$ cat src/rtl/cpri_rx_rd_sched.sv
// -----------------------------------------------------------------------------
// cpri_rx_rd_sched
//   Read-side scheduler for a bank of LANE_NUM CPRI receive symbol buffers.
//   Waits until every active lane holds a complete symbol, then reads one
//   symbol (SYM_LEN words) from all active lanes in lock-step, stalling on
//   downstream back-pressure. Between bursts it idles GAP_CYCLES cycles so
//   each buffer can swap pages. Tracks word / symbol-in-slot / total symbol
//   counts and flags lanes that fail to align within TIMEOUT cycles.
//
// Ports
//   i_clk           processing clock
//   i_reset         asynchronous active-high reset
//   i_enable        scheduler run enable
//   i_lane_mask     lanes taking part (latched on IDLE -> WAIT_VLD)
//   i_lane_rd_vld   per-lane "full symbol available"
//   i_ds_ready      downstream accepts a beat this cycle
//   i_err_clr       clears the sticky timeout error and releases ERR
//   o_rd_en         per-lane read enable (combinational, beat-aligned)
//   o_burst_start   first beat of a burst
//   o_burst_last    last beat of a burst
//   o_word_cnt      index of the current beat
//   o_sym_idx       symbol index within the slot
//   o_sym_cnt       total symbols completed (wrapping)
//   o_busy          scheduler not in IDLE
//   o_timeout_err   sticky lane-alignment error
//   o_err_lanes     active lanes that were not valid at timeout
// -----------------------------------------------------------------------------
module cpri_rx_rd_sched #(
    parameter int LANE_NUM      = 4,
    parameter int SYM_LEN       = 3168,
    parameter int CNT_WIDTH     = 12,
    parameter int GAP_CYCLES    = 8,
    parameter int SYMS_PER_SLOT = 14,
    parameter int TIMEOUT       = 4095,
    parameter int TO_WIDTH      = 12
) (
    input  logic                 i_clk,
    input  logic                 i_reset,
    input  logic                 i_enable,
    input  logic [LANE_NUM-1:0]  i_lane_mask,
    input  logic [LANE_NUM-1:0]  i_lane_rd_vld,
    input  logic                 i_ds_ready,
    input  logic                 i_err_clr,
    output logic [LANE_NUM-1:0]  o_rd_en,
    output logic                 o_burst_start,
    output logic                 o_burst_last,
    output logic [CNT_WIDTH-1:0] o_word_cnt,
    output logic [3:0]           o_sym_idx,
    output logic [15:0]          o_sym_cnt,
    output logic                 o_busy,
    output logic                 o_timeout_err,
    output logic [LANE_NUM-1:0]  o_err_lanes
);

    localparam logic [2:0] ST_IDLE = 3'd0;
    localparam logic [2:0] ST_WAIT = 3'd1;
    localparam logic [2:0] ST_READ = 3'd2;
    localparam logic [2:0] ST_GAP  = 3'd3;
    localparam logic [2:0] ST_ERR  = 3'd4;

    localparam int GAP_W = (GAP_CYCLES > 1) ? $clog2(GAP_CYCLES) : 1;

    localparam logic [CNT_WIDTH-1:0] LAST_WORD = CNT_WIDTH'(SYM_LEN - 1);
    localparam logic [TO_WIDTH-1:0]  TO_MAX    = TO_WIDTH'(TIMEOUT);
    localparam logic [GAP_W-1:0]     GAP_LAST  = GAP_W'(GAP_CYCLES - 1);
    localparam logic [3:0]           SYM_LAST  = 4'(SYMS_PER_SLOT - 1);

    logic [2:0]           state_r;
    logic [2:0]           state_nxt_s;
    logic [LANE_NUM-1:0]  amask_r;
    logic [CNT_WIDTH-1:0] word_cnt_r;
    logic [3:0]           sym_idx_r;
    logic [15:0]          sym_cnt_r;
    logic [TO_WIDTH-1:0]  to_cnt_r;
    logic [TO_WIDTH-1:0]  to_cnt_nxt_s;
    logic [GAP_W-1:0]     gap_cnt_r;
    logic                 err_r;
    logic [LANE_NUM-1:0]  err_lanes_r;

    logic [LANE_NUM-1:0]  vld_m_s;
    logic                 any_vld_s;
    logic                 all_vld_s;
    logic                 beat_s;
    logic                 last_beat_s;
    logic                 timeout_hit_s;

    assign vld_m_s     = i_lane_rd_vld & amask_r;
    assign any_vld_s   = |vld_m_s;
    assign all_vld_s   = (vld_m_s == amask_r);
    assign beat_s      = (state_r == ST_READ) & i_ds_ready;
    assign last_beat_s = beat_s & (word_cnt_r == LAST_WORD);

    // Timeout counter next value: counts only while lanes are partially valid,
    // restarts whenever no active lane is valid, saturates at TIMEOUT.
    always_comb begin
        to_cnt_nxt_s = to_cnt_r;
        if (!any_vld_s) begin
            to_cnt_nxt_s = '0;
        end else if (!all_vld_s && (to_cnt_r != TO_MAX)) begin
            to_cnt_nxt_s = to_cnt_r + TO_WIDTH'(1);
        end else begin
            to_cnt_nxt_s = to_cnt_r;
        end
    end

    // The error fires on the cycle the counter would reach TIMEOUT, so
    // WAIT_VLD lasts exactly TIMEOUT partially-valid cycles.
    assign timeout_hit_s = (to_cnt_nxt_s == TO_MAX);

    // Next-state logic.
    always_comb begin
        state_nxt_s = state_r;
        case (state_r)
            ST_IDLE: begin
                if (i_enable && (i_lane_mask != '0)) begin
                    state_nxt_s = ST_WAIT;
                end else begin
                    state_nxt_s = ST_IDLE;
                end
            end
            ST_WAIT: begin
                if (!i_enable) begin
                    state_nxt_s = ST_IDLE;
                end else if (timeout_hit_s) begin
                    state_nxt_s = ST_ERR;
                end else if (all_vld_s) begin
                    state_nxt_s = ST_READ;
                end else begin
                    state_nxt_s = ST_WAIT;
                end
            end
            ST_READ: begin
                // Enable is ignored here: a burst always runs to completion.
                if (last_beat_s) begin
                    state_nxt_s = ST_GAP;
                end else begin
                    state_nxt_s = ST_READ;
                end
            end
            ST_GAP: begin
                if (gap_cnt_r == GAP_LAST) begin
                    state_nxt_s = i_enable ? ST_WAIT : ST_IDLE;
                end else begin
                    state_nxt_s = ST_GAP;
                end
            end
            ST_ERR: begin
                if (i_err_clr) begin
                    state_nxt_s = ST_IDLE;
                end else begin
                    state_nxt_s = ST_ERR;
                end
            end
            default: begin
                state_nxt_s = ST_IDLE;
            end
        endcase
    end

    // State register and active-lane mask capture.
    always_ff @(posedge i_clk or posedge i_reset) begin
        if (i_reset) begin
            state_r <= ST_IDLE;
            amask_r <= '0;
        end else begin
            state_r <= state_nxt_s;
            if ((state_r == ST_IDLE) && (state_nxt_s == ST_WAIT)) begin
                amask_r <= i_lane_mask;
            end
        end
    end

    // Word counter: advances only on a beat so stalls leave no address gap.
    always_ff @(posedge i_clk or posedge i_reset) begin
        if (i_reset) begin
            word_cnt_r <= '0;
        end else if (last_beat_s) begin
            word_cnt_r <= '0;
        end else if (beat_s) begin
            word_cnt_r <= word_cnt_r + CNT_WIDTH'(1);
        end
    end

    // Symbol counters: only i_reset clears them; IDLE and ERR leave them alone.
    always_ff @(posedge i_clk or posedge i_reset) begin
        if (i_reset) begin
            sym_idx_r <= 4'd0;
            sym_cnt_r <= 16'd0;
        end else if (last_beat_s) begin
            sym_idx_r <= (sym_idx_r == SYM_LAST) ? 4'd0 : (sym_idx_r + 4'd1);
            sym_cnt_r <= sym_cnt_r + 16'd1;
        end
    end

    // Timeout and gap counters, both cleared whenever their state is left.
    always_ff @(posedge i_clk or posedge i_reset) begin
        if (i_reset) begin
            to_cnt_r  <= '0;
            gap_cnt_r <= '0;
        end else begin
            if ((state_r == ST_WAIT) && (state_nxt_s == ST_WAIT)) begin
                to_cnt_r <= to_cnt_nxt_s;
            end else begin
                to_cnt_r <= '0;
            end
            if ((state_r == ST_GAP) && (state_nxt_s == ST_GAP)) begin
                gap_cnt_r <= gap_cnt_r + GAP_W'(1);
            end else begin
                gap_cnt_r <= '0;
            end
        end
    end

    // Sticky error flag and lane snapshot; a new timeout beats a clear.
    always_ff @(posedge i_clk or posedge i_reset) begin
        if (i_reset) begin
            err_r       <= 1'b0;
            err_lanes_r <= '0;
        end else if ((state_r == ST_WAIT) && (state_nxt_s == ST_ERR)) begin
            err_r       <= 1'b1;
            err_lanes_r <= amask_r & ~i_lane_rd_vld;
        end else if (i_err_clr) begin
            err_r       <= 1'b0;
            err_lanes_r <= '0;
        end
    end

    assign o_rd_en       = {LANE_NUM{beat_s}} & amask_r;
    assign o_burst_start = beat_s & (word_cnt_r == '0);
    assign o_burst_last  = last_beat_s;
    assign o_word_cnt    = word_cnt_r;
    assign o_sym_idx     = sym_idx_r;
    assign o_sym_cnt     = sym_cnt_r;
    assign o_busy        = (state_r != ST_IDLE);
    assign o_timeout_err = err_r;
    assign o_err_lanes   = err_lanes_r;

endmodule

$ cat config.mk
export PLATFORM = ihp-sg13g2
export DESIGN_NAME = cpri_rx_rd_sched
export DESIGN_NICKNAME = d
export VERILOG_FILES = /design/src/rtl/cpri_rx_rd_sched.sv
export SDC_FILE = /design/constraint.sdc
export NUM_CORES = 1
export LEC_CHECK = 0
export BUFFER_PORTS_ARGS = -buffer_cell sg13g2_buf_2
export CORE_MARGIN = 22
export CORE_UTILIZATION = 40
export CTS_BUF_LIST = sg13g2_buf_2
export DETAILED_ROUTE_END_ITERATION = 10
export GPL_ROUTABILITY_DRIVEN = 0
export HOLD_SLACK_MARGIN = 0.05
export SLEW_MARGIN = 20
export SYNTH_ARGS = -nofsm -noshare
export SYNTH_HDL_FRONTEND = slang
export SYNTH_SLANG_ARGS = --single-unit
$ cat constraint.sdc
create_clock -name i_clk -period 1.8 [get_ports i_clk]
set_clock_uncertainty 0.1 [all_clocks]
set_input_delay 0.27 -clock i_clk [delete_from_list [all_inputs] [get_ports i_clk]]
set_output_delay 0.27 -clock i_clk [all_outputs]
set_load 0.02 [all_outputs]
$ cat ihp-sg13g2_excerpts/config.mk
# Excerpt of ihp-sg13g2/config.mk
# The design's config.mk overrides what is set with ?=.
export DONT_USE_CELLS += \
sg13g2_lgcp_1 \
sg13g2_sighold \
sg13g2_slgcp_1 \
sg13g2_dfrbp_2
export IO_PLACER_V ?= Metal2
export IO_PLACER_H ?= Metal3
export CORE_MARGIN ?= 17.5
export PLACE_DENSITY ?= 0.65
export MIN_ROUTING_LAYER    ?= Metal2
export MAX_ROUTING_LAYER    ?= Metal5
$ cat ihp-sg13g2_excerpts/tech.lef
# Excerpt of ihp-sg13g2/lef/sg13g2_tech.lef
LAYER Metal1
  TYPE ROUTING ;
  DIRECTION HORIZONTAL ;
  PITCH 0.42 ;
  WIDTH 0.16 ;
END Metal1
LAYER Metal2
  TYPE ROUTING ;
  DIRECTION VERTICAL ;
  PITCH 0.48 ;
  WIDTH 0.20 ;
END Metal2
LAYER Metal3
  TYPE ROUTING ;
  DIRECTION HORIZONTAL ;
  PITCH 0.42 ;
  WIDTH 0.20 ;
END Metal3
LAYER Metal4
  TYPE ROUTING ;
  DIRECTION VERTICAL ;
  PITCH 0.48 ;
  WIDTH 0.20 ;
END Metal4
LAYER Metal5
  TYPE ROUTING ;
  DIRECTION HORIZONTAL ;
  PITCH 0.42 ;
  WIDTH 0.20 ;
END Metal5
# Excerpt of ihp-sg13g2/lef/sg13g2_stdcell.lef
SITE CoreSite
  CLASS CORE ;
  SIZE 0.48 BY 3.78 ;
END CoreSite
$ cat ihp-sg13g2_excerpts/setRC.tcl
# Excerpt of ihp-sg13g2/setRC.tcl
# kohm/um and pF/um, for estimates until the routed wires are extracted.
set_layer_rc -layer Metal2 -resistance 2.53519E-03 -capacitance 1.69121E-04
set_layer_rc -layer Metal3 -resistance 1.54329E-03 -capacitance 1.82832E-04
set_layer_rc -layer Metal4 -resistance 6.31424E-04 -capacitance 1.66454E-04
set_layer_rc -layer Metal5 -resistance 6.84051E-04 -capacitance 8.57431E-05
set_wire_rc -signal -resistance 2.07259E-03 -capacitance 1.73072E-04
set_wire_rc -clock -resistance 2.48603E-03 -capacitance 1.44812E-04
$ cat ihp-sg13g2_excerpts/cells.lib
/* An excerpt, not the whole library; the values are those that the flow read. It holds, for a
   selection of cell families, the type with the most instances after synthesis of run 1. Some cells
   of the worst setup path after layout of run 1 are included. Some of that path's arcs have their
   delay table, with only the index points near the path's slews and loads. Everything else is left
   out. */
/* ihp-sg13g2/lib/sg13g2_stdcell_typ_1p20V_25C.lib */
library (sg13g2_stdcell_typ_1p20V_25C) {
  delay_model : table_lookup;
  capacitive_load_unit (1,pf);
  leakage_power_unit : "1pW";
  time_unit : "1ns";
  voltage_unit : "1V";
  input_threshold_pct_fall : 50;
  input_threshold_pct_rise : 50;
  nom_temperature : 25;
  nom_voltage : 1.2;
  output_threshold_pct_fall : 50;
  output_threshold_pct_rise : 50;
  slew_lower_threshold_pct_fall : 20;
  slew_lower_threshold_pct_rise : 20;
  slew_upper_threshold_pct_fall : 80;
  slew_upper_threshold_pct_rise : 80;
  operating_conditions (sg13g2_stdcell_typ_1p20V_25C) {
    process : 1;
    temperature : 25;
    voltage : 1.2;
  }
  lu_table_template (TIMING_DELAY_7x7ds1) {
    variable_1 : input_net_transition;
    variable_2 : total_output_net_capacitance;
  }
  cell (sg13g2_buf_2) {
    area : 9.072;
    pin (X) {
      direction : "output";
      function : "A";
      timing () {
        related_pin : "A";
        timing_sense : positive_unate;
        timing_type : combinational;
        cell_rise (TIMING_DELAY_7x7ds1) {
          index_1 ("0.0186, 0.0966, 0.174");
          index_2 ("0.001, 0.0468");
          values ( \
            "0.0560683, 0.126202", \
            "0.0935084, 0.164723", \
            "0.117733, 0.190429" \
          );
        }
      }
    }
    pin (A) {
      direction : "input";
      capacitance : 0.00261926;
    }
  }
  cell (sg13g2_dfrbpq_1) {
    area : 48.9888;
    cell_leakage_power : 510.516;
    pin (Q) {
      direction : "output";
      function : "IQ";
      timing () {
        related_pin : "CLK";
        timing_sense : non_unate;
        timing_type : rising_edge;
        cell_fall (TIMING_DELAY_7x7ds1) {
          index_1 ("0.0186, 0.0966");
          index_2 ("0.0234, 0.039");
          values ( \
            "0.209118, 0.243731", \
            "0.246853, 0.281603" \
          );
        }
      }
    }
    pin (CLK) {
      direction : "input";
      capacitance : 0.00276968;
    }
    pin (D) {
      direction : "input";
      capacitance : 0.00141962;
    }
    pin (RESET_B) {
      direction : "input";
      capacitance : 0.00508666;
    }
    ff (IQ,IQN) {
      clear : "RESET_B'";
      clocked_on : "CLK";
      next_state : "D";
    }
  }
  cell (sg13g2_nand2_1) {
    area : 7.2576;
    cell_leakage_power : 81.2456;
    pin (Y) {
      direction : "output";
      function : "!(A*B)";
    }
    pin (A) {
      direction : "input";
      capacitance : 0.00288593;
    }
    pin (B) {
      direction : "input";
      capacitance : 0.00297812;
    }
  }
  cell (sg13g2_nand4_1) {
    area : 10.8864;
    pin (Y) {
      direction : "output";
      function : "!(A*B*C*D)";
      timing () {
        related_pin : "D";
        timing_sense : negative_unate;
        timing_type : combinational;
        cell_fall (TIMING_DELAY_7x7ds1) {
          index_1 ("0.0186, 0.0966, 0.174");
          index_2 ("0.001, 0.0234, 0.039");
          values ( \
            "0.0829563, 0.26089, 0.383439", \
            "0.108794, 0.289985, 0.412895", \
            "0.1265, 0.313436, 0.436884" \
          );
        }
      }
    }
    pin (A) {
      direction : "input";
      capacitance : 0.00287103;
    }
    pin (B) {
      direction : "input";
      capacitance : 0.00301034;
    }
    pin (C) {
      direction : "input";
      capacitance : 0.00302907;
    }
    pin (D) {
      direction : "input";
      capacitance : 0.00299934;
    }
  }
  cell (sg13g2_nor2_1) {
    area : 7.2576;
    cell_leakage_power : 82.9235;
    pin (Y) {
      direction : "output";
      function : "!(A+B)";
    }
    pin (A) {
      direction : "input";
      capacitance : 0.00304068;
    }
    pin (B) {
      direction : "input";
      capacitance : 0.00291906;
    }
  }
  cell (sg13g2_nor4_2) {
    area : 21.7728;
    pin (Y) {
      direction : "output";
      function : "!(A+B+C+D)";
      timing () {
        related_pin : "A";
        timing_sense : negative_unate;
        timing_type : combinational;
        cell_rise (TIMING_DELAY_7x7ds1) {
          index_1 ("0.0966, 0.174");
          index_2 ("0.001, 0.0468, 0.078");
          values ( \
            "0.13666, 0.41212, 0.597162", \
            "0.153314, 0.431654, 0.616906" \
          );
        }
      }
    }
    pin (A) {
      direction : "input";
      capacitance : 0.00575888;
    }
    pin (B) {
      direction : "input";
      capacitance : 0.00571716;
    }
    pin (C) {
      direction : "input";
      capacitance : 0.00567206;
    }
    pin (D) {
      direction : "input";
      capacitance : 0.00553397;
    }
  }
  cell (sg13g2_o21ai_1) {
    area : 9.072;
    cell_leakage_power : 126.64;
    pin (Y) {
      direction : "output";
      function : "!((A1+A2)*B1)";
    }
    pin (A1) {
      direction : "input";
      capacitance : 0.00337155;
    }
    pin (A2) {
      direction : "input";
      capacitance : 0.0033406;
    }
    pin (B1) {
      direction : "input";
      capacitance : 0.00320963;
    }
  }
  cell (sg13g2_xnor2_1) {
    area : 14.5152;
    cell_leakage_power : 194.767;
    pin (Y) {
      direction : "output";
      function : "!(A^B)";
    }
    pin (A) {
      direction : "input";
      capacitance : 0.00562179;
    }
    pin (B) {
      direction : "input";
      capacitance : 0.00508831;
    }
  }
}
======== Word level (Yosys, flattened, before mapping) ========
Index checks and enable logic that the tools add are counted.
operators by class
  reductions and logical operators ........ 14
  add/sub/neg operators ................... 5
  equal/unequal tests ..................... 13
  mux-type cells .......................... 20
  bitwise operators ....................... 7
operators with widths
  kind                     count
  $mux W12                 5
  $add A12 B1 Y12 const B  2
  $eq A12 B12 Y1 const B   2
  $add A16 B1 Y16 const B  1
  $pmux W3 S5              1
  $and A4 B4 Y4            3
  $logic_not A12 Y1        1
  $mux W3                  4
  $mux W4                  3
  $ne A12 B12 Y1 const B   1
  $eq A3 B2 Y1 const B     3
  $eq A3 B3 Y1 const B     3
  $eq A3 B1 Y1 const B     2
  $logic_and A1 B1 Y1      6
  $mux W1                  5
  $add A4 B1 Y4 const B    1
  $eq A4 B4 Y1             1
  $eq A4 B4 Y1 const B     1
  $mux W2                  2
  $not A4 Y4               1
  $reduce_bool A2 Y1       2
  $reduce_bool A4 Y1       1
  $reduce_or A4 Y1         1
  $add A3 B1 Y3 const B    1
  other kinds (4)          6
storage, ports and cells
  bits in registers ....................... 59
  input port bits ......................... 13

======== Longest topological paths before layout ========
Gate-level depths: netlist of run 1.
  depth in word-level cells ............... 13
  gate-level depth with buffers ........... 8

======== Least setup slack after synthesis of run 1 ========
Ideal clock, no wire load.
  kind .................................... input to register
  from .................................... input i_ds_ready
  to ...................................... register sym_cnt_r[10] (netlist: o_sym_cnt[10])
  library setup time ...................... 0.125 ns
  path buffers ............................ 1
  setup slack ............................. 0.140 ns
  data required time ...................... 1.575 ns
  stages .................................. 7
  arrival time ............................ 1.435 ns
  cell sequence ........................... nor2b_1 > nand4_1 > nor3_2 > and4_1 > buf_2 > nand4_1 > xnor2_1
between the ends
  longest elaborated chain between the ends .. 2
RTL lines
  what                  RTL line  source
  from (decl)           42        input logic i_ds_ready,
  $and A1 B1 Y1         90        assign beat_s = (state_r == ST_READ) & i_ds_ready;
  $and A1 B1 Y1         91        assign last_beat_s = beat_s & (word_cnt_r == LAST_WORD);
  to (signal assigned)  191       sym_cnt_r <= sym_cnt_r + 16'd1;
  to (decl)             73        logic [15:0] sym_cnt_r;
No other way between the ends.
A chain may end at the register's enable or synchronous reset.

======== Worst setup path in the final report of run 1 ========
  from .................................... register word_cnt_r[8] (netlist: o_word_cnt[8])
  to ...................................... output o_burst_last
between the ends
  longest elaborated chain between the ends .. 2
RTL lines
  what                    RTL line  source
  from (decl)             71        logic [CNT_WIDTH-1:0] word_cnt_r;
  from (signal assigned)  180       word_cnt_r <= word_cnt_r + CNT_WIDTH'(1);
  $eq A12 B12 Y1          91
  $and A1 B1 Y1           91
  to (decl)               46        output logic o_burst_last,
No other way between the ends.

======== Cells and area after synthesis of run 1, for the excerpt's cell types ========
cells by type
  cell type         count  area of all instances (µm²)
  dfrbpq_1          59     2890.3
  xnor2_1           24     348.4
  nand2_1           20     145.2
  nor2_1            20     145.2
  nand4_1           15     163.3
  o21ai_1           13     117.9
  nor4_2            1      21.8
  buf_2             1      9.1
  other types (19)  115    1211.9
  total             268    5053.0

======== Slew, load and delay along the final worst setup path of run 1 ========
Loads are pin plus wire capacitance. Wire resistance can move a delay away from a plain table lookup.
start of the path
  kind .................................... register to output
  launch clock arrival .................... 0.3259 ns
arc by arc
  cell type  timing arc  edges         input wire delay (ns)  slew at the input (ns)  load capacitance (pF)  arc delay (ns)
  dfrbpq_1   CLK to Q    rise to fall  0.0000                 0.0565                  0.0314                 0.2448
  nor4_2     A to Y      fall to rise  0.0006                 0.1017                  0.0085                 0.1829
  nand4_1    D to Y      rise to fall  0.0001                 0.1356                  0.0064                 0.1623
  nor3_2     C to Y      fall to rise  0.0001                 0.1146                  0.0150                 0.1390
  buf_2      A to X      rise to rise  0.0002                 0.1350                  0.0186                 0.1331
  buf_2      A to X      rise to rise  0.0002                 0.0514                  0.0226                 0.1050
at the end point
  arrival time ............................ 1.2946 ns
  data required time ...................... 1.4300 ns
  setup slack ............................. 0.1354 ns

==> results of run 1 <==
synth_stat cells (10+ instances only):
| cell | number |
|---|---|
| dfrbpq_1 | 59 |
| xnor2_1 | 24 |
| nand2_1 | 20 |
| nor2_1 | 20 |
| nand3_1 | 19 |
| nand4_1 | 15 |
| o21ai_1 | 13 |
| inv_1 | 12 |
| xor2_1 | 11 |
| and2_1 | 10 |
| mux2_1 | 10 |
| nor2b_1 | 10 |
kinds of logic after synthesis:
| group | after synthesis | synth area share |
|---|---|---|
| simple gates | 125 | 0.2309 |
| flops | 59 | 0.5720 |
| xor+xnor | 35 | 0.1005 |
| compound gates | 21 | 0.03876 |
| buf+inv | 18 | 0.02190 |
| mux | 10 | 0.03591 |
cells in the final DEF (no fill, tap or decap), types with 4 or more instances in the layout:
master,Yosys,layout
o21ai_1,13,13
nor2_1,20,20
and2_1,10,10
dlygate4sd3_1,0,4
nand3_1,19,19
xor2_1,11,11
nand4_1,15,15
nor2b_1,10,10
nor3_1,8,8
nor4_1,5,4
dfrbpq_1,59,59
buf_1,5,23
buf_2,1,75
a21oi_1,5,5
nand2b_1,4,4
nand2_1,20,20
xnor2_1,24,24
inv_1,12,17
mux2_1,10,10
flip-flops by register name, indices dropped and copies added (netlist names):
| register | flops |
|---|---|
| state_r | 3 |
| o_sym_cnt | 16 |
| o_timeout_err | 1 |
| o_err_lanes | 4 |
| to_cnt_r | 12 |
| o_word_cnt | 12 |
| amask_r | 4 |
| o_sym_idx | 4 |
| gap_cnt_r | 3 |
layout make-up:
class                      count  area, sq um
inverter                      12        65.32
clock inverter                 5        27.22
timing repair buffer          87        796.5
sequential                    59         2890
clock buffer                  17        154.2
multi-input combinational    191         2063
fill                         728         6263
per-layer routing:
layer | track usage | vias up | part of all wire
Metal4 | 0.002476 | 2 | 0.028
Metal5 | 0 | - | 0.0011
Metal2 | 0.1438 | 1049 | 0.55
Metal3 | 0.08538 | 44 | 0.42
Metal1 | - | 1171 | -
power by group through the flow:
stage	logic (W)	clock network, W	registers [W]
after floorplan	0.000264	0	0.00210
after global placement	0.000474	0	0.00210
after detailed placement	0.000481	0	0.00209
after CTS	0.000485	0.000507	0.00207
after global routing	0.000524	0.000561	0.00208
final	0.000477	0.000492	0.00207
through the flow:
stage               instance area, sq um  std cells  setup WS (ns)
floorplan                           5053        268         0.1399
global placement                    5737        345         0.1619
detailed placement                  5737        345         0.1625
CTS                                 5968        370        0.05605
global route                        5997        371     -0.0003556
finish                              5997        371         0.1354
worst min path at each step:
stage | end | startpoint | depth (start not counted) | slack [ns]
finish | state_r[1] | i_enable | 3 | 0.09
global route | o_err_lanes[2] | i_lane_rd_vld[2] | 3 | 0.06
CTS | amask_r[0] | i_lane_mask[0] | 2 | 0.05
detailed placement | o_sym_cnt[15] | o_sym_cnt[15] | 1 | 0.18
global placement | o_sym_cnt[3] | o_sym_cnt[3] | 1 | 0.18
floorplan | gap_cnt_r[0] | gap_cnt_r[0] | 1 | 0.17
critical path: stages (launching register included):
cell      delay, ns
dfrbpq_1       0.24
nor4_2         0.18
nand4_1        0.16
nor3_2         0.14
buf_2          0.13
buf_2          0.10
what timing repair did:
item / CTS / global route
setup endpoints to repair: 0 / 1
hold buffers: 3 / 1
endpoints found under the hold margin: 3 / 1
gates resized for setup: 0 / 2
setup buffers: 0 / 0
==> run_results.csv, run 1 <==
group,metric,value,unit
sta,slew_headroom,0.8642,
place,dp_hpwl,7.371,mm
worst_setup_path,setup.worst_path.end_class,"output pin",
hold_path,min_path_type,"in2reg",
yosys,syn_nets,281,
yosys,synthDistinctLibCells,27,
yosys,ys_ff_latch,59,
cells_and_area,num-nets-final,381,
floorplan,io_pins,57,
grt,grt_overflow_total,0,
sta,period_minus_slack,1.665,ns
clocking,cts_tree,"built",
yosys,yosys-top-cells-area,"dfrbpq_1, xnor2_1, mux2_1, nand3_1, nand4_1",
sta,drv_fanout,1,
yosys,avgSynthCellArea,18.85,sq um
worst_setup_path,crit_arrival,1.29,ns
sta,fin_tns_setup,0,ns
worst_setup_path,reg2reg_setup_slack,0.21,ns
power,p_leak,415.9,nW
clocking,cts_buffers,17,
sta,finalHoldViolations,0,
drt,wl_metal3,4.033,mm
worst_setup_path,crit_required,1.43,ns
yosys,synth_top_area_share,0.5720,
floorplan,tap_cells,0,
drt,avgRoutedWirePerCell,25.63,microns
drt,finalWirelength,9.508,mm
drt,vias,2266,
yosys,synthCells,268,
yosys,ys_warn_count,1,
place,port_buffers,56,
clocking,cts_buffer_depth,2,
worst_setup_path,r2r-end,"o_err_lanes[2]",
drt,drt.antenna.violating_nets,0,
power,p_switching,0.0006759,W
yosys,synth_ff_type,"dfrbpq_1",
drt,drc_errors,0,
worst_setup_path,timing.rr.start,"to_cnt_r[3]",
floorplan,start_util,0.4122,
sta,timing.fmax,600.7,MHz
worst_setup_path,critPathKind,"reg2out",
worst_setup_path,r2r.worst_path.cells,6,
power,power_density,506.7,mW/mm^2
yosys,yosysTopAreaCell,"dfrbpq_1",
cells_and_area,fin_util,0.4891,
worst_setup_path,crit_path_start,"o_word_cnt[8]",
power,clkPwrFrac,0.162,
power,power_frac_comb,0.157,
power,p_int,0.002362,W
worst_setup_path,crit_fanout,6,
run,drv_cap,0,
clocking,clkTransAtPathRegs,0.06,ns
clocking,clk_latency,0.33,ns
grt,grt_pass1_wl,14.64,mm
power,seqPwrFrac,0.681,
sta,whs,0.09046,ns
drt,dr.pass1.iters,4,
floorplan,dieArea,0.02446,sq mm
power,total_power,0.003039,W
floorplan,coreArea,0.01226,sq mm
grt,grtUsageTotal,0.05605,
outcome,violations,"max-fanout violations",
cells_and_area,drive_gt1_frac,0.2210,
drt,viasPerCell,6.108,
drt,wl_metal2,5.196,mm
clocking,h-tree-depth,4,
outcome,status,"finished with violations",
sta,drv_slew,0,
floorplan,num_rows,29,
sta,tightest_slew,0.3404,ns
clocking,cts_sinks,59,
floorplan,die_x,156.4,microns
floorplan,fp.dieH,156.4,microns
yosys,syn_area,0.005053,sq mm
drt,route.metal4.wl,267,microns
clocking,cts_root_buf,"buf_2",
sta,period_share,0.9248,
yosys,seq_area_frac_synth,0.5720,
cells_and_area,antenna_cells,0,
power,switching_share,0.2224,
cells_and_area,area_delta_synth_final,18.67,%
worst_setup_path,start_kind,"flip-flop",
grt,grt_antenna_before_repair,0,
grt,grt_max_degree,17,
worst_setup_path,endpoint,"o_burst_last",
drt,drt-initial-drc-count,117,
power,ir_drop,6.089,mV
grt,grt_pass1_vias,2251,
sta,setup_viol,0,
Note: power is estimated with default switching activity, not from simulation.
==> run 2: changes to the inputs <==
--- a/config.mk
+++ b/config.mk
@@ -8,9 +8,10 @@
 export BUFFER_PORTS_ARGS = -buffer_cell sg13g2_buf_2
 export CORE_MARGIN = 22
-export CORE_UTILIZATION = 40
+export CORE_UTILIZATION = 56
 export CTS_BUF_LIST = sg13g2_buf_2
 export DETAILED_ROUTE_END_ITERATION = 10
 export GPL_ROUTABILITY_DRIVEN = 0
 export HOLD_SLACK_MARGIN = 0.05
+export PLACE_DENSITY = 0.82
 export SLEW_MARGIN = 20
 export SYNTH_ARGS = -nofsm -noshare
--- a/constraint.sdc
+++ b/constraint.sdc
@@ -3,3 +3,3 @@
 set_input_delay 0.27 -clock i_clk [delete_from_list [all_inputs] [get_ports i_clk]]
 set_output_delay 0.27 -clock i_clk [all_outputs]
-set_load 0.02 [all_outputs]
+set_load 0.05 [all_outputs]
==> run 2 against run 1 <==
  * The flow still finishes with violations (max-fanout violations)
  * Fmax grew 0.36%
  * Flip-flop and latch count did not move
  * Critical path depth stayed put
  * Design area down 0.12%
  * Die area is 21% lower
  * Cell count stayed put
  * Sequential share of layout area rose by 0.12 points
  * Sequential power about the same
==> run_results.csv, run 2 (synthesis gave the netlist of run 1 again) <==
group,metric,value,unit
outcome,status,"finished with violations",
outcome,violations,"max-fanout violations",
worst_setup_path,crit_required,1.43,ns
grt,grt_antenna_before_repair,0,
worst_setup_path,path_cells,"nor2b_1 > nand4_1 > nor3_2 > buf_2 > buf_4",
drt,vias,2219,
drt,finalWirelength,9.382,mm
sta,period_share,0.9214,
drt,wl_metal3,4.055,mm
cells_and_area,fin_util,0.6982,
grt,grt_overflow_total,0,
drt,dr.pass1.iters,4,
drt,viasPerCell,5.981,
drt,drt.antenna.violating_nets,0,
floorplan,fp.dieH,139.0,microns
sta,fin_tns_setup,0,ns
power,clkPwrFrac,0.156,
floorplan,start_util,0.5890,
worst_setup_path,critPathKind,"reg2out",
clocking,cts_buffer_depth,2,
clocking,cts_sinks,59,
sta,setup_viol,0,
cells_and_area,drive_gt1_frac,0.2183,
cells_and_area,num-nets-final,381,
power,p_int,0.002353,W
power,seqPwrFrac,0.667,
drt,wl_metal2,4.994,mm
sta,drv_slew,0,
sta,period_minus_slack,1.659,ns
hold_path,min_path_type,"in2reg",
floorplan,coreArea,0.008578,sq mm
cells_and_area,mostFrequentLayoutCells,"buf_2, dfrbpq_1, buf_1",
grt,grt_max_degree,17,
drt,avgRoutedWirePerCell,25.29,microns
grt,grt_pass1_vias,2290,
clocking,clk_latency,0.32,ns
cells_and_area,nFillCells,394,
cells_and_area,antenna_cells,0,
worst_setup_path,crit_fanout,6,
place,port_buffers,56,
place,dp_hpwl,7.019,mm
sta,rsz0062_at_grt,"false",
power,power_density,519.0,mW/mm^2
run,drv_cap,0,
sta,tightest_slew,0.3465,ns
clocking,h-tree-depth,4,
power,p_leak,196.1,nW
worst_setup_path,slowest_stage,"dfrbpq_1",
floorplan,dieArea,0.01932,sq mm
floorplan,num_rows,24,
sta,finalHoldViolations,0,
clocking,cts_root_buf,"buf_2",
grt,grt_pass1_wl,14.62,mm
sta,setup_ws,0.1414,ns
power,p_switching,0.0007551,W
sta,drv_fanout,1,
sta,timing.fmax,602.9,MHz
cells_and_area,area_delta_synth_final,18.53,%
worst_setup_path,start_kind,"flip-flop",
grt,grtUsageTotal,0.06933,
drt,drt-initial-drc-count,98,
clocking,clkTransAtPathRegs,0.06,ns
worst_setup_path,setup.worst_path.end_class,"output pin",
drt,route.metal4.wl,313,microns
floorplan,tap_cells,0,
power,switching_share,0.2429,
power,power_frac_comb,0.177,
power,ir_drop,3.968,mV
clocking,cts_buffers,17,
worst_setup_path,crit_arrival,1.29,ns
sta,slew_headroom,0.8618,
place,pre_cts_ws,0.1529,ns
cells_and_area,final_common_cell,"buf_2",
drt,drc_errors,0,
floorplan,die_x,139.0,microns
worst_setup_path,max_stage_delay,0.23,ns
floorplan,io_pins,57,
cells_and_area,largest_reg_flops,16,
clocking,cts_tree,"built",
-- run 2: cell types whose count changed in the layout (fill, tap and decap cells not counted) --
cell,before,now
buf_2,75,73
dfrbpq_1,59,57
dfrbpq_2,0,2
dlygate4sd3_1,4,5
buf_8,1,0
buf_1,23,25
-- run 2: through the flow --
step | area, sq um | total power [W] | hold slack, ns | cells
3_3_place_gp | 5692 | 0.002624 | 0.1683 | 342
5_1_grt | 5989 | 0.003234 | 0.05067 | 371
3_5_place_dp | 5692 | 0.002639 | 0.1741 | 342
4_1_cts | 5939 | 0.003118 | 0.05372 | 368
6_report | 5989 | 0.003109 | 0.09772 | 371
2_1_floorplan | 5053 | 0.002460 | 0.1684 | 268
-- run 2: worst max-delay path, delay by kind of cell (launching register included) --
kind,cells,cell delay [ns]
simple gates,3,0.48
buf+inv,2,0.27
flops,1,0.23
-- run 2: layout make-up --
cell class / count / area, sq um / share of cell area
clock inverters: 5 / 27.22 / 0.004544
multi-input cells: 191 / 2063 / 0.3444
repair buffers: 87 / 785.6 / 0.1312
flip-flops and latches: 59 / 2894 / 0.4832
inverters: 12 / 65.32 / 0.01091
clock buffers: 17 / 154.2 / 0.02575
-- run 2: repair_timing --
action,CTS,global route
hold endpoints to repair,4,1
gates resized for setup,0,4
hold buffers,4,1
endpoints found under the setup margin,0,1
setup buffers,0,2
-- run 2: worst paths after layout --
| check | from | end | slack [ns] | cells after the start |
|---|---|---|---|---|
| setup / recovery | state_r[0] | o_burst_last | 0.14 | 5 |
| hold / removal | i_lane_rd_vld[1] | o_err_lanes[1] | 0.1 | 3 |
| setup reg to reg | to_cnt_r[5] | to_cnt_r[0] | 0.17 | 8 |
| hold reg to reg | o_sym_cnt[15] | o_sym_cnt[15] | 0.19 | 1 |
| max in group asynchronous | i_reset | o_err_lanes[0] | 0.94 | 4 |
| min in group asynchronous | i_reset | o_sym_idx[3] | 0.17 | 2 |
-- run 2: per-layer routing --
metal	part of all wire	vias up	GRT usage
Metal1	-	1171	-
Metal2	0.53	988	0.1814
Metal5	0.0019	-	0
Metal4	0.033	2	0
Metal3	0.43	58	0.1052
-- run 2: power by group through the flow --
stage / clock, W / sequential [W] / combinational [W]
2_1_floorplan: 0 / 0.00216 / 0.000300
3_3_place_gp: 0 / 0.00209 / 0.000533
3_5_place_dp: 0 / 0.00210 / 0.000540
4_1_cts: 0.000499 / 0.00207 / 0.000550
5_1_grt: 0.000550 / 0.00209 / 0.000598
6_report: 0.000485 / 0.00207 / 0.000549
==> run 3: changes to the inputs <==
CTS_BUF_LIST = sg13g2_buf_8   (was sg13g2_buf_2)
GPL_TIMING_DRIVEN = 0   (was unset)
==> run 3 against run 2 <==
  * The flow still finishes with violations (max-fanout violations)
  * Flip-flop and latch count did not move
  * Hold slack better by 0.051 ns
  * Global-route usage about the same
  * Total power increased by 19%
  * Combinational power about the same
  * Routed wire length decreased by 2.7%
  * Design area grew 3.1%
  * Sequential power about the same
  * Fmax down 2.7%
  * Clock power rose by 120%
  * Largest power group unchanged
==> run_results.csv, run 3 (synthesis gave the netlist of run 1 again) <==
group,metric,value,unit
power,power_frac_comb,0.149,
clocking,clk_latency,0.22,ns
grt,grt_overflow_total,0,
worst_setup_path,crit_fanout,7,
cells_and_area,area_delta_synth_final,22.19,%
run,drv_cap,0,
hold_path,hold_depth,2,
power,ir_drop,5.520,mV
floorplan,tap_cells,0,
worst_setup_path,r2r.worst_path.cells,6,
drt,viasPerCell,5.893,
power,p_leak,190.6,nW
sta,drv_slew,0,
cells_and_area,num-nets-final,376,
clocking,h-tree-depth,4,
drt,finalWirelength,9.133,mm
grt,grt_pass1_vias,2267,
cells_and_area,drive_gt1_frac,0.2322,
sta,whs,0.1490,ns
clocking,cts_buffers,17,
clocking,cts_sinks,59,
outcome,violations,"max-fanout violations",
worst_setup_path,path_cells,"nand4_1 > nor3_1 > nor3_2 > xnor2_1 > nor3_2 > mux2_1",
worst_setup_path,crit_path_frequent_cell,"nor3_2",
place,dp_hpwl,6.967,mm
cells_and_area,largest_reg_flops,16,
worst_setup_path,crit_required,1.80,ns
cells_and_area,mostFrequentLayoutCells,"buf_2, dfrbpq_1, xnor2_1",
floorplan,coreArea,0.008578,sq mm
outcome,status,"finished with violations",
drt,drc_errors,0,
cells_and_area,antenna_cells,0,
grt,grt_antenna_before_repair,0,
drt,drt.antenna.violating_nets,0,
sta,fin_tns_setup,0,ns
power,clkPwrFrac,0.287,
power,switching_share,0.2234,
clocking,cts_tree,"built",
grt,grt_pass1_wl,14.64,mm
sta,finalHoldViolations,0,
sta,setup_viol,0,
clocking,clkTransAtPathRegs,0.03,ns
power,p_switching,0.0008255,W
worst_setup_path,slowest_stage,"nor3_2",
grt,grtUsageTotal,0.06907,
floorplan,start_util,0.5890,
drt,dr.pass1.iters,4,
worst_setup_path,start_kind,"flip-flop",
sta,drv_fanout,1,
drt,vias,2157,
grt,grt_max_degree,17,
cells_and_area,nFillCells,383,
floorplan,fp.dieH,139.0,microns
sta,tightest_slew,0.3753,ns
hold_path,min_path_type,"in2reg",
power,p_int,0.002869,W
worst_setup_path,max_stage_delay,0.26,ns
worst_setup_path,crit_arrival,1.71,ns
worst_setup_path,setup.worst_path.end_class,"flip-flop",
sta,period_minus_slack,1.705,ns
sta,timing.fmax,586.4,MHz
drt,avgRoutedWirePerCell,24.95,microns
drt,drt-initial-drc-count,63,
floorplan,num_rows,24,
power,seqPwrFrac,0.564,
sta,slew_headroom,0.8503,
clocking,cts_root_buf,"buf_8",
sta,rsz0062_at_grt,"false",
power,power_density,598.5,mW/mm^2
floorplan,die_x,139.0,microns
worst_setup_path,critPathKind,"reg2reg",
place,port_buffers,56,
floorplan,io_pins,57,
clocking,ctsHoldBuffers,0,
sta,period_share,0.9474,
clocking,cts_buffer_depth,2,
floorplan,dieArea,0.01932,sq mm
run 3: cell types whose count changed in the layout (fill, tap and decap cells not counted):
cell           change
buf_8             +17
nor2b_2            +1
buf_4              +1
dfrbpq_1           +1
nor2b_1            -1
dfrbpq_2           -1
buf_2             -15
nor3_2             +1
nor3_1             -1
dlygate4sd3_1      -5
buf_1              -3
run 3: final timing paths:
| check | from | end | slack, ns |
|---|---|---|---|
| worst max-delay path | to_cnt_r[5] | o_err_lanes[3] | 0.09 |
| worst min-delay path | i_lane_mask[2] | amask_r[2] | 0.15 |
| worst max register to register | to_cnt_r[5] | o_err_lanes[3] | 0.09 |
| worst min register to register | o_sym_cnt[15] | o_sym_cnt[15] | 0.18 |
| max in group asynchronous | i_reset | o_word_cnt[5] | 0.75 |
| min in group asynchronous | i_reset | to_cnt_r[1] | 0.31 |
run 3: critical path: cells and delay by family, from the launching register on:
family	cells	cell delay [ns]
and+or+nand+nor	4	0.85
DFF	1	0.24
muxes	1	0.22
xor gates and xnor gates	1	0.18
run 3: stage by stage:
stage          total power (W)  area (sq um)  setup WS (ns)  cells    util
6_report              0.003695          6174        0.09463    366  0.7198
5_1_grt               0.003843          6174       0.002490    366  0.7198
4_1_cts               0.003703          6120      0.0005964    363  0.7134
3_5_place_dp          0.002637          5670        -0.2580    339  0.6610
3_3_place_gp          0.002621          5561        -0.2489    324  0.6483
2_1_floorplan         0.002460          5053        0.03888    268       -
run 3: what timing repair did:
action | in CTS | in global routing
resized for setup | 2 | 7
endpoints found under the setup margin | 9 | 23
pin swaps | 2 | 4
gates cloned | 0 | 0
setup buffers | 2 | 3
run 3: area by class of cell:
cell class              count  area, sq um  area share
repair buffers             76        669.5      0.1084
flip-flops and latches     59         2892      0.4684
plain buffers               6        45.36    0.007346
clock buffers              17        401.0     0.06494
clock inverters             5        27.22    0.004408
multi-input cells         191         2074      0.3359
inverters                  12        65.32     0.01058
run 3: routing by layer:
metal	up-vias	routed length, microns	share of wire	global-route usage
Metal4	0	186	0.020	0.001448
Metal3	40	3899	0.43	0.1043
Metal5	-	0	0	0
Metal1	1163	-	-	-
Metal2	954	5046	0.55	0.1800
run 3: power by group through the flow:
| stage | Combinational (W) | Sequential [W] | Clock (W) |
|---|---|---|---|
| 6_report | 0.000550 | 0.00209 | 0.00106 |
| 5_1_grt | 0.000601 | 0.00211 | 0.00114 |
| 4_1_cts | 0.000542 | 0.00208 | 0.00108 |
| 3_5_place_dp | 0.000539 | 0.00210 | 0 |
| 3_3_place_gp | 0.000523 | 0.00210 | 0 |
| 2_1_floorplan | 0.000300 | 0.00216 | 0 |
